## src/rtl/hdb3_tx_sched.sv

```systemverilog
// hdb3_tx_sched: frames payload bytes behind a sync byte as an MSB-first NRZ stream for an HDB3 encoder
// Ports: clk/rst (sync, active-high); start, abort, frame_len (0 = 256) control a frame;
// byte_in/byte_valid/byte_ready form the payload handshake; data_m is the serial bit;
// busy, frame_done, underrun_cnt report status.
module hdb3_tx_sched #(
  parameter logic [7:0] SYNC_WORD = 8'hE4,
  parameter logic [7:0] FILL_BYTE = 8'h55
) (
  input  logic       clk,
  input  logic       rst,
  input  logic       start,
  input  logic       abort,
  input  logic [7:0] frame_len,
  input  logic [7:0] byte_in,
  input  logic       byte_valid,
  output logic       byte_ready,
  output logic       data_m,
  output logic       busy,
  output logic       frame_done,
  output logic [7:0] underrun_cnt
);
  typedef enum logic [1:0] {IDLE, SYNC, PAYLOAD} state_t;
  state_t     state_q;
  logic [7:0] sr_q;
  logic [2:0] bit_q;
  logic [8:0] left_q;
  logic       data_m_q;
  logic       busy_q;
  logic       done_q;
  logic [7:0] ucnt_q;
  logic [7:0] load_byte;
  assign byte_ready   = (state_q != IDLE) && (bit_q == 3'd7) && (left_q != 9'd0) && !abort;
  assign load_byte    = byte_valid ? byte_in : FILL_BYTE;
  assign data_m       = data_m_q;
  assign busy         = busy_q;
  assign frame_done   = done_q;
  assign underrun_cnt = ucnt_q;
  always_ff @(posedge clk) begin
    if (rst) begin
      state_q  <= IDLE;
      sr_q     <= 8'd0;
      bit_q    <= 3'd0;
      left_q   <= 9'd0;
      data_m_q <= 1'b0;
      busy_q   <= 1'b0;
      done_q   <= 1'b0;
      ucnt_q   <= 8'd0;
    end else begin
      done_q <= 1'b0;
      if (abort) begin
        state_q  <= IDLE;
        sr_q     <= 8'd0;
        bit_q    <= 3'd0;
        left_q   <= 9'd0;
        data_m_q <= 1'b0;
        busy_q   <= 1'b0;
      end else if (state_q == IDLE) begin
        if (start) begin
          state_q  <= SYNC;
          sr_q     <= SYNC_WORD;
          data_m_q <= SYNC_WORD[7];
          bit_q    <= 3'd0;
          left_q   <= {frame_len == 8'd0, frame_len};
          busy_q   <= 1'b1;
        end
      end else if (bit_q != 3'd7) begin
        // data_m always mirrors sr_q[7], so the next bit out is sr_q[6]
        sr_q     <= {sr_q[6:0], 1'b0};
        data_m_q <= sr_q[6];
        bit_q    <= bit_q + 3'd1;
      end else if (left_q != 9'd0) begin
        state_q  <= PAYLOAD;
        sr_q     <= load_byte;
        data_m_q <= load_byte[7];
        bit_q    <= 3'd0;
        left_q   <= left_q - 9'd1;
        if (!byte_valid && ucnt_q != 8'hFF) ucnt_q <= ucnt_q + 8'd1;
      end else begin
        state_q  <= IDLE;
        sr_q     <= 8'd0;
        bit_q    <= 3'd0;
        data_m_q <= 1'b0;
        busy_q   <= 1'b0;
        done_q   <= 1'b1;
      end
    end
  end
endmodule

```

## config.mk

```make
export PLATFORM = ihp-sg13g2
export DESIGN_NAME = hdb3_tx_sched
export DESIGN_NICKNAME = d
export VERILOG_FILES = /design/src/rtl/hdb3_tx_sched.sv
export SDC_FILE = /design/constraint.sdc
export NUM_CORES = 1
export LEC_CHECK = 0
export BUFFER_PORTS_ARGS = -buffer_cell sg13g2_buf_4
export CAP_MARGIN = 20
export CORE_MARGIN = 20
export CORE_UTILIZATION = 40
export CTS_CLUSTER_SIZE = 6
export DETAILED_ROUTE_END_ITERATION = 8
export PLACE_DENSITY = 0.63
export SLEW_MARGIN = 20
export SYNTH_ARGS = -nofsm -noshare
export SYNTH_HDL_FRONTEND = slang
export SYNTH_SLANG_ARGS = --single-unit
export TNS_END_PERCENT = 100
```

## constraint.sdc

```tcl
create_clock -name clk -period 3.1 [get_ports clk]
set_input_delay 0.155 -clock clk [delete_from_list [all_inputs] [get_ports clk]]
set_output_delay 0.155 -clock clk [all_outputs]
set_load 0.005 [all_outputs]
```

==> results_dict.tcl, run 1 <==
set metrics [dict create \
    initial_core_util 0.433 \
    slew_viol_final 0 \
    skew_ns 0.00538 \
    internal_power_w 0.000705 \
    die-area_mm2 0.0168 \
    grt_use_total 0.0534 \
    multiInputGateArea_mm2 0.00148 \
    worst_path_max_delay_cell "a22oi_1" \
    gr-total-overflow 0 \
    netlist_area_mm2 0.00321 \
    finalHoldViolCount 0 \
    finalSetupViolations 0 \
    tightest_slew_ns 0.441 \
    core_mm2 0.00742 \
    rsz0062_at_grt "false" \
    synthTopCellsByArea "dfrbpq_1 49%, a21oi_1 9.9%, o21ai_1 7.3%" \
    fill_cells 447 \
    p_sw_w 0.000142 \
    htree_levels 3 \
    cp_slowest_stage_delay_ns 0.39 \
    grt_pass1_vias 1665 \
    antenna_found_initial 0 \
    finalCritPeriodShare 0.520 \
    critical_path.endpoint_type "flop" \
    syn-instance-count 207 \
    seq_area_frac_synth 0.488 \
    seq_power_share 0.678 \
    area_delta_synth_final_pct 24.1 \
    numCtsBuffers 9 \
    drive_gt1_frac 0.156 \
    dieHeight_um 130 \
    detail_route.first_pass.iterations 4 \
    p_comb_frac 0.082 \
    wl_metal2_mm 3.17 \
    gp_congestion 0.509 \
    postCtsSetupRepairBufs 0 \
    drv_fanout 0 \
    maxCapViolations 0 \
    synth_top_area_frac 0.488 \
    cts_root_buf "buf_4" \
    powerDensity_mw_per_mm2 212 \
    drc 0 \
    drt-total-wl_mm 6.07 \
    fin_crit_ns 1.61 \
    dpl.hpwl_mm 4.61 \
    syn_avg_cell_area_um2 15.5 \
    clkSinkCount 32 \
    cts.path.max_buffers 2 \
    drt_iter0_drc 68 \
    avgRoutedWirePerCell_um 22.0 \
    start_kind "flop" \
    nets 299 \
    n_antenna_cell 0 \
    clkPwrFrac 0.240 \
    metal4WireLength_um 42 \
    tap_cells 0 \
    boundaryPins 33 \
    rows 22 \
    min_path_type "in -> reg" \
    die_w_um 130 \
    synth_largest_area_cell "dfrbpq_1" \
    p_leak_nw 230 \
    final_cell_count_no_fill 276 \
    critical_path_class "reg -> reg" \
    post_cts_resized 0 \
    clock.fmax_mhz 620 \
    vias 1590 \
    synth-seq-cells 32 \
    cp.arrival_ns 1.71 \
    wl_metal3_mm 2.85 \
    cts_hold_buf 0 \
    cts_tree "done" \
    grt_max_degree 9 \
    path_cells "nor4_2, nand3_1, a22oi_1, o21ai_1, a21oi_1" \
    setup-tns-final_ns 0 \
    antenna_left 0 \
    slew_headroom 0.824 \
    portBuffers 32 \
    crit_fanout 8 \
    yosys_warnings 1 \
    placedCellCount 267 \
    synth_cell_types 30 \
    cp.required_ns 3.19 \
    clk_pin_slew_ns 0.04 \
    status "finished clean" \
    clock_latency_ns 0.22 \
    grt_pass1_wl_mm 10.1 \
    irDropWorstVdd_uv 1840 \
    register_area_mm2 0.00157 \
    avgViaCountPerCell 5.76 \
    p_sw_frac 0.167 \
]
sequential cells by signal, indices dropped and copies added, names as in the netlist:
name,cells
frame_done,1
underrun_cnt,8
data_m,1
state_q,2
busy,1
sr_q,7
left_q,9
bit_q,3
layout make-up:
type / count / area share
multi-input cells: 154 / 0.372
inverters: 8 / 0.0109
repair buffers: 41 / 0.133
tie cells: 32 / 0.0583
flip-flops and latches: 32 / 0.393
clock buffers: 9 / 0.0328
per-layer routing:
layer,vias to the layer above,part of all wire,track usage
Metal3,10,0.47,0.0878
Metal2,711,0.52,0.131
Metal5,-,0,0
Metal1,869,-,-
Metal4,0,0.0069,0
stage by stage:
stage                      util  hold slack (ns)  setup slack [ns]  cell area (um^2)  total power, W
final                     0.537           0.0695              1.49              3980        0.000847
after CTS                 0.537           0.0584              1.52              3980        0.000853
after global routing      0.537           0.0487              1.33              3980        0.000879
after global placement    0.519            0.288              1.62              3850        0.000649
after floorplan               -            0.260              1.98              3440        0.000623
after detailed placement  0.519            0.294              1.54              3850        0.000649
power by group through the flow:
stage	clock (W)	combinational, W	sequential (W)
6_report	0.000203	0.0000694	0.000574
5_1_grt	0.000227	0.0000779	0.000574
4_1_cts	0.000211	0.0000688	0.000574
3_5_place_dp	0	0.0000686	0.000580
3_3_place_gp	0	0.0000688	0.000580
2_1_floorplan	0	0.0000446	0.000579
worst max-delay path: cells and delay by family (launching register included):
family | cells | cell delay (ns)
AOI/OAI and AO/OA | 3 | 0.62
DFF | 1 | 0.21
and+or+nand+nor | 2 | 0.65
cell usage after synthesis:
cell type	instances
and3_1	2
or3_1	3
tiehi	1
or2_1	5
a22oi_1	5
o21ai_1	26
nor2_2	1
and2_1	6
nand3_1	9
mux2_1	2
buf_4	3
dfrbpq_1	32
a21o_1	1
nor3_1	5
nand3b_1	1
nand2b_1	6
xnor2_1	1
a21oi_1	35
nor4_2	1
a221oi_1	4
buf_2	2
inv_1	8
xor2_1	3
buf_1	7
nor4_1	3
nor2b_1	1
nor2_1	20
and4_1	2
nand2_1	8
nand4_1	4
worst paths after layout:
| kind | from | endpoint | slack (ns) | depth (start not counted) |
|---|---|---|---|---|
| max | left_q[0] | left_q[5] | 1.49 | 5 |
| min | rst | underrun_cnt[4] | 0.07 | 2 |
| max reg2reg | left_q[0] | left_q[5] | 1.49 | 5 |
| min reg2reg | sr_q[0] | sr_q[0] | 0.31 | 2 |
cells by family after synthesis:
| logic type | count (synthesis) | synth area share |
|---|---|---|
| compound gates | 71 | 0.211 |
| xor+xnor | 4 | 0.0181 |
| buf+inv | 20 | 0.0486 |
| flops | 32 | 0.488 |
| mux | 2 | 0.0113 |
| other cells | 1 | 0.00226 |
| simple gates | 77 | 0.220 |
cells in the final DEF (no fill, tap or decap), drive strengths merged, types with 6 or more instances in the layout:
cell type	Yosys	routed
buf	12	50
a21oi	35	35
dfrbpq	32	32
tiehi	1	32
o21ai	26	26
nor2	21	21
nand3	9	9
nand2	8	8
inv	8	8
and2	6	6
nand2b	6	6
No activity file was read; power rests on OpenSTA's default activity.
==> run 2: changes to the inputs <==
- ABC_AREA: unset -> 1
- PLACE_DENSITY: 0.63 -> 0.65
- clock period: 3.1 -> 1.4 ns (I/O delays scaled with it)
==> run 2 against run 1 <==
Die area up 1.1%. Global-route usage decreased by 0.21 points. Synthesized area is 1.6% higher. Largest cell class unchanged. Critical path type unchanged. First-iteration DRC count shrank 2.9%. Register-to-register slack got worse by 1.3 ns. Utilization grew 0.28 points. Cell area rose by 5.6%. Sequential cell count unchanged. Worst setup slack worse by 1.3 ns.
==> results_dict.tcl, run 2 <==
set metrics [dict create \
    status "finished clean" \
    stdcell_area_mm2 0.00421 \
    timing.hold.worst_path_depth 3 \
    dieHeight_um 130 \
    cts_root_buf "buf_4" \
    cp_slowest_stage_delay_ns 0.22 \
    dpl_worst_slack_ns 0.0497 \
    regMostFlops "left_q" \
    dpl.hpwl_mm 4.76 \
    irDropWorstVdd_uv 3350 \
    layout_common_cells "41 x buf_4, 36 x nand2_1, 32 x dfrbpq_1, 32 x tiehi, 30 x nor2_1" \
    hold_start "byte_in[1]" \
    drt-total-wl_mm 5.83 \
    path_buf_inv 1 \
    largest_reg_flops 9 \
    synth_top_area_frac 0.480 \
    synth-seq-cells 32 \
    place_area_mm2 0.00404 \
    finalHoldViolCount 0 \
    slew_headroom 0.922 \
    antenna_left 0 \
    initial_core_util 0.418 \
    worstSetupPathDepth 11 \
    numCtsBuffers 9 \
    timing.hold.ws_ns 0.0272 \
    start_kind "flop" \
    gr-total-overflow 0 \
    cp_common_cell "nand2_1" \
    synth_largest_area_cell "dfrbpq_1" \
    rows 23 \
    portBuffers 32 \
    min_path_type "in -> reg" \
    tightest_slew_ns 0.197 \
    powerDensity_mw_per_mm2 452 \
    rsz0062_at_grt "false" \
    reg2reg_from "underrun_cnt[1]" \
    syn_avg_cell_area_um2 13.8 \
    p_leak_nw 239 \
    setup_slack_ns 0.148 \
    grt_max_degree 9 \
    rrSetupSlack_ns 0.15 \
    gp_congestion 0.506 \
    maxCapViolations 0 \
    avgRoutedWirePerCell_um 18.0 \
    netlist_area_mm2 0.00326 \
    vias 1600 \
    layout_commonest_cell "buf_4" \
    cp.arrival_ns 1.36 \
    min_to "sr_q[1]" \
    boundaryPins 33 \
    fill_cells 486 \
    cts_tree "done" \
    synth_cell_types 25 \
    post-synth-top-count-cell "nand2_1" \
    n_antenna_cell 0 \
    clock.fmax_mhz 799 \
    crit_fanout 7 \
    slew_viol_final 0 \
    drv_fanout 0 \
    synthTopCellsByArea "dfrbpq_1 48%, nand2_1 8.4%, nor2_1 6.7%" \
    critical_path_class "reg -> reg" \
    cts.path.max_buffers 2 \
    critical_path.endpoint_type "flop" \
    avgViaCountPerCell 4.95 \
    fin_crit_ns 1.25 \
    path_delay_family "simple AND/OR/NAND/NOR gates" \
    detail_route.first_pass.iterations 4 \
    grt_pass1_vias 1734 \
    synth_top_cells_by_count "38 x nand2_1, 32 x dfrbpq_1, 30 x nor2_1, 27 x inv_1, 23 x o21ai_1" \
    htree_levels 3 \
    nets 346 \
    seq_area_frac_synth 0.480 \
    die-area_mm2 0.0170 \
    skew_ns 0.00479 \
    final_cell_count_no_fill 323 \
    drive_gt1_frac 0.164 \
    finalSetupViolations 0 \
    yosys_warnings 1 \
    worst_path_max_delay_cell "dfrbpq_1" \
    clkSinkCount 32 \
    drt_iter0_drc 66 \
    synth_flop_cell "dfrbpq_1" \
    cp.required_ns 1.50 \
    finalCritPeriodShare 0.895 \
    core_mm2 0.00780 \
    reg2regPathDepth 11 \
    tap_cells 0 \
    path_cells "nand2_2, nor2_1, nand2_1, nor2b_2, nand4_1, nand2_2, nor2_2, buf_2, nand2_1, nand2_1, nor2_1" \
    setup-tns-final_ns 0 \
    grt_use_total 0.0513 \
    drc 0 \
    grt_pass1_wl_mm 9.86 \
    r2r_end "underrun_cnt[2]" \
    clk_pin_slew_ns 0.04 \
    placedCellCount 311 \
    die_w_um 130 \
    syn-instance-count 236 \
    clock_latency_ns 0.22 \
    antenna_found_initial 0 \
    area_delta_synth_final_pct 29.0 \
]
## run 2: area by class of cell
type	instances	area, um^2	area share
clock buffer	9	131	0.0310
inverter	27	147	0.0349
multi-input combinational	170	1500	0.357
sequential	32	1570	0.372
tie	32	232	0.0552
timing repair buffer	53	630	0.150
## run 2: worst max-delay path by stage
stage | slack (ns) | to | startpoint
floorplan | 0.18 | left_q[4] | left_q[0]
global placement | 0.07 | underrun_cnt[4] | underrun_cnt[0]
detailed placement | 0.05 | underrun_cnt[2] | underrun_cnt[0]
CTS | 0.03 | underrun_cnt[2] | underrun_cnt[0]
global route | 0.007 | underrun_cnt[4] | underrun_cnt[1]
finish | 0.15 | underrun_cnt[2] | underrun_cnt[1]
## run 2: timing repair
action                                  4_1_cts  5_1_grt
resized for setup                             0        3
setup buffers                                 0        2
endpoints found under the setup margin        0        8
hold buffers                                  1        0
hold endpoints to repair                      2        0
## run 2: where the power goes
group | total [W] | internal (W) | switching [W]
clock network | 0.000446 | 0.000234 | 0.000212
registers | 0.00128 | 0.00126 | 0.0000105
logic | 0.000181 | 0.0000835 | 0.0000976
total | 0.00190 | 0.00158 | 0.000320
## run 2: stage by stage
step,util,power (W)
final,0.539,0.00190
after global routing,0.539,0.00198
after CTS,0.536,0.00191
after detailed placement,0.517,0.00146
after global placement,0.517,0.00146
after floorplan,-,0.00139
## run 2: cells by family after synthesis
logic type | share of synthesized area
AO/OA/AOI/OAI | 0.136
flip-flops | 0.480
buffers and inverters | 0.0606
other | 0.00222
XOR/XNOR | 0.0267
AND/OR/NAND/NOR | 0.295
## run 2: routing by layer
metal   global-route usage  vias to the layer above  wire length [um]
Metal3              0.0814                       10              2560
Metal5                   0                        -                 0
Metal1                   -                      935                 -
Metal2               0.130                      655              3220
Metal4                   0                        0                44
## run 2: worst min-delay path, stage by stage
cell	delay, ns
buf_4	0.06
nand3_1	0.04
a21oi_1	0.05
==> run 3: changes to the inputs <==
--- a/config.mk
+++ b/config.mk
@@ -10,8 +10,8 @@
 export CAP_MARGIN = 20
 export CORE_MARGIN = 20
-export CORE_UTILIZATION = 40
+export CORE_UTILIZATION = 35
 export CTS_CLUSTER_SIZE = 6
 export DETAILED_ROUTE_END_ITERATION = 8
-export PLACE_DENSITY = 0.65
+export PLACE_DENSITY = 0.58
 export SLEW_MARGIN = 20
 export SYNTH_ARGS = -nofsm -noshare
==> constraint.sdc (replaced) <==
create_clock -name clk -period 1.4 [get_ports clk]
set_input_delay 0 -clock clk [delete_from_list [all_inputs] [get_ports clk]]
set_output_delay 0 -clock clk [all_outputs]
set_load 0.005 [all_outputs]
==> run 3 against run 2 <==
Worst setup slack improved by 0.024 ns. Cell area increased by 1.4%. Sequential share of layout area decreased by 0.51 points. Register-to-register slack improved by 0.02 ns. Sequential cell count unchanged. Non-clock buffer count increased by 1. Final cell count increased by 0.31%. Clock power increased by 2%. Maximum frequency increased by 1.9%. Critical endpoint is now underrun_cnt[1]. Largest power group unchanged.
==> results_dict.tcl, run 3 (synthesized netlist as in run 2, its figures left out) <==
set metrics [dict create \
    status "finished clean" \
    initial_core_util 0.375 \
    area_delta_synth_final_pct 30.7 \
    crit_fanout 8 \
    finalHoldViolCount 0 \
    setup-tns-final_ns 0 \
    maxCapViolations 0 \
    r2r_end "underrun_cnt[1]" \
    path_buf_inv 1 \
    fin_crit_ns 1.23 \
    core_mm2 0.00871 \
    internal_power_w 0.00159 \
    clock.fmax_mhz 814 \
    clock_latency_ns 0.22 \
    die_w_um 137 \
    clkSinkCount 32 \
    hold_start "byte_in[0]" \
    drv_fanout 0 \
    reg2reg_from "underrun_cnt[0]" \
    reg2regPathDepth 11 \
    boundaryPins 33 \
    drt-total-wl_mm 5.98 \
    htree_levels 3 \
    worst_path_max_delay_cell "dfrbpq_1" \
    grt_pass1_wl_mm 9.96 \
    dieHeight_um 137 \
    avgViaCountPerCell 5.03 \
    vias 1630 \
    powerDensity_mw_per_mm2 449 \
    nets 347 \
    detail_route.first_pass.iterations 4 \
    rows 24 \
    regMostFlops "left_q" \
    layout_commonest_cell "buf_4" \
    p_sw_frac 0.170 \
    path_cells "nand2_1, nor2_2, nand2_2, nor2b_2, nand4_1, nand2_1, nor2_2, buf_2, nand2b_1, nand2_1, nor2_1" \
    p_total_w 0.00191 \
    gp_congestion 0.484 \
    p_comb_frac 0.098 \
    gr-total-overflow 0 \
    finalCritPeriodShare 0.877 \
    n_antenna_cell 0 \
    slew_headroom 0.907 \
    irDropWorstVdd_uv 3580 \
    antenna_left 0 \
    cp.required_ns 1.51 \
    fill_cells 533 \
    min_path_type "in -> reg" \
    skew_ns 0.00533 \
    min_to "sr_q[0]" \
    portBuffers 32 \
    rrSetupSlack_ns 0.17 \
    start_kind "flop" \
    critical_path.endpoint_type "flop" \
    seq_power_share 0.666 \
    p_leak_nw 297 \
    drt_iter0_drc 118 \
    dpl.hpwl_mm 4.73 \
    postCtsSetupRepairBufs 0 \
    numCtsBuffers 9 \
    avgRoutedWirePerCell_um 18.5 \
    grt_pass1_vias 1776 \
    tap_cells 0 \
    stdcell_area_mm2 0.00427 \
    tightest_slew_ns 0.232 \
    cts.path.max_buffers 2 \
    die-area_mm2 0.0187 \
    critical_path_class "reg -> reg" \
    grt_use_total 0.0488 \
    cts_tree "done" \
    timing.hold.worst_path_depth 3 \
    place_area_mm2 0.00404 \
    cp_common_cell "nand2_1" \
    cp_slowest_stage_delay_ns 0.21 \
    clk_pin_slew_ns 0.04 \
    finalSetupViolations 0 \
    grt_max_degree 9 \
    largest_reg_flops 9 \
    slew_viol_final 0 \
    timing.hold.ws_ns 0.00721 \
    layout_common_cells "41 x buf_4, 37 x nand2_1, 32 x dfrbpq_1, 32 x tiehi, 29 x nor2_1" \
    antenna_found_initial 0 \
    drc 0 \
    cp.arrival_ns 1.33 \
    drive_gt1_frac 0.164 \
    cts_root_buf "buf_4" \
    clkPwrFrac 0.236 \
    p_sw_w 0.000326 \
    rsz0062_at_grt "false" \
    path_delay_family "simple AND/OR/NAND/NOR gates" \
    post-route-util 0.490 \
]
[run 3: how the worst max path moves through the flow]
stage	from	to	slack, ns	cells past startpoint
2_1_floorplan	left_q[0]	left_q[4]	0.18	9
3_3_place_gp	underrun_cnt[1]	underrun_cnt[1]	0.15	11
3_5_place_dp	underrun_cnt[1]	underrun_cnt[4]	0.09	11
4_1_cts	underrun_cnt[1]	underrun_cnt[4]	0.07	11
5_1_grt	underrun_cnt[0]	underrun_cnt[1]	0.001	11
6_report	underrun_cnt[0]	underrun_cnt[1]	0.17	11
[run 3: layer usage]
layer / wire [um] / global-route usage
Metal4: 73 / 0
Metal5: 0 / 0
Metal2: 3200 / 0.118
Metal3: 2710 / 0.0814
[run 3: cell type report]
type | count | area, um^2 | area share
Clock buffer | 9 | 131 | 0.0306
Inverter | 27 | 147 | 0.0344
Multi-Input combinational cell | 170 | 1500 | 0.352
Sequential cell | 32 | 1570 | 0.367
Tie cell | 32 | 232 | 0.0544
Timing Repair Buffer | 54 | 688 | 0.161
[run 3: stage by stage]
step	cells	worst slack, ns
6_report	324	0.172
5_1_grt	324	0.00143
4_1_cts	324	0.0726
3_5_place_dp	310	0.0881
3_3_place_gp	310	0.151
2_1_floorplan	267	0.179
[run 3: power by group through the flow]
stage / Clock, W / Sequential [W] / Combinational (W)
after floorplan: 0 / 0.00129 / 0.000107
after global placement: 0 / 0.00129 / 0.000179
after detailed placement: 0 / 0.00129 / 0.000178
after CTS: 0.000468 / 0.00127 / 0.000188
after global routing: 0.000505 / 0.00128 / 0.000212
final: 0.000453 / 0.00127 / 0.000187
[run 3: tightest hold or removal path, stage by stage]
cell	delay (ns)
buf_4	0.06
o21ai_1	0.08
a21oi_1	0.06
[run 3: repair_timing]
| action | in CTS | in global routing |
|---|---|---|
| hold buffers | 5 | 0 |
| endpoints found under the hold margin | 5 | 0 |
| gates resized for setup | 0 | 3 |
| endpoints found under the setup margin | 0 | 7 |
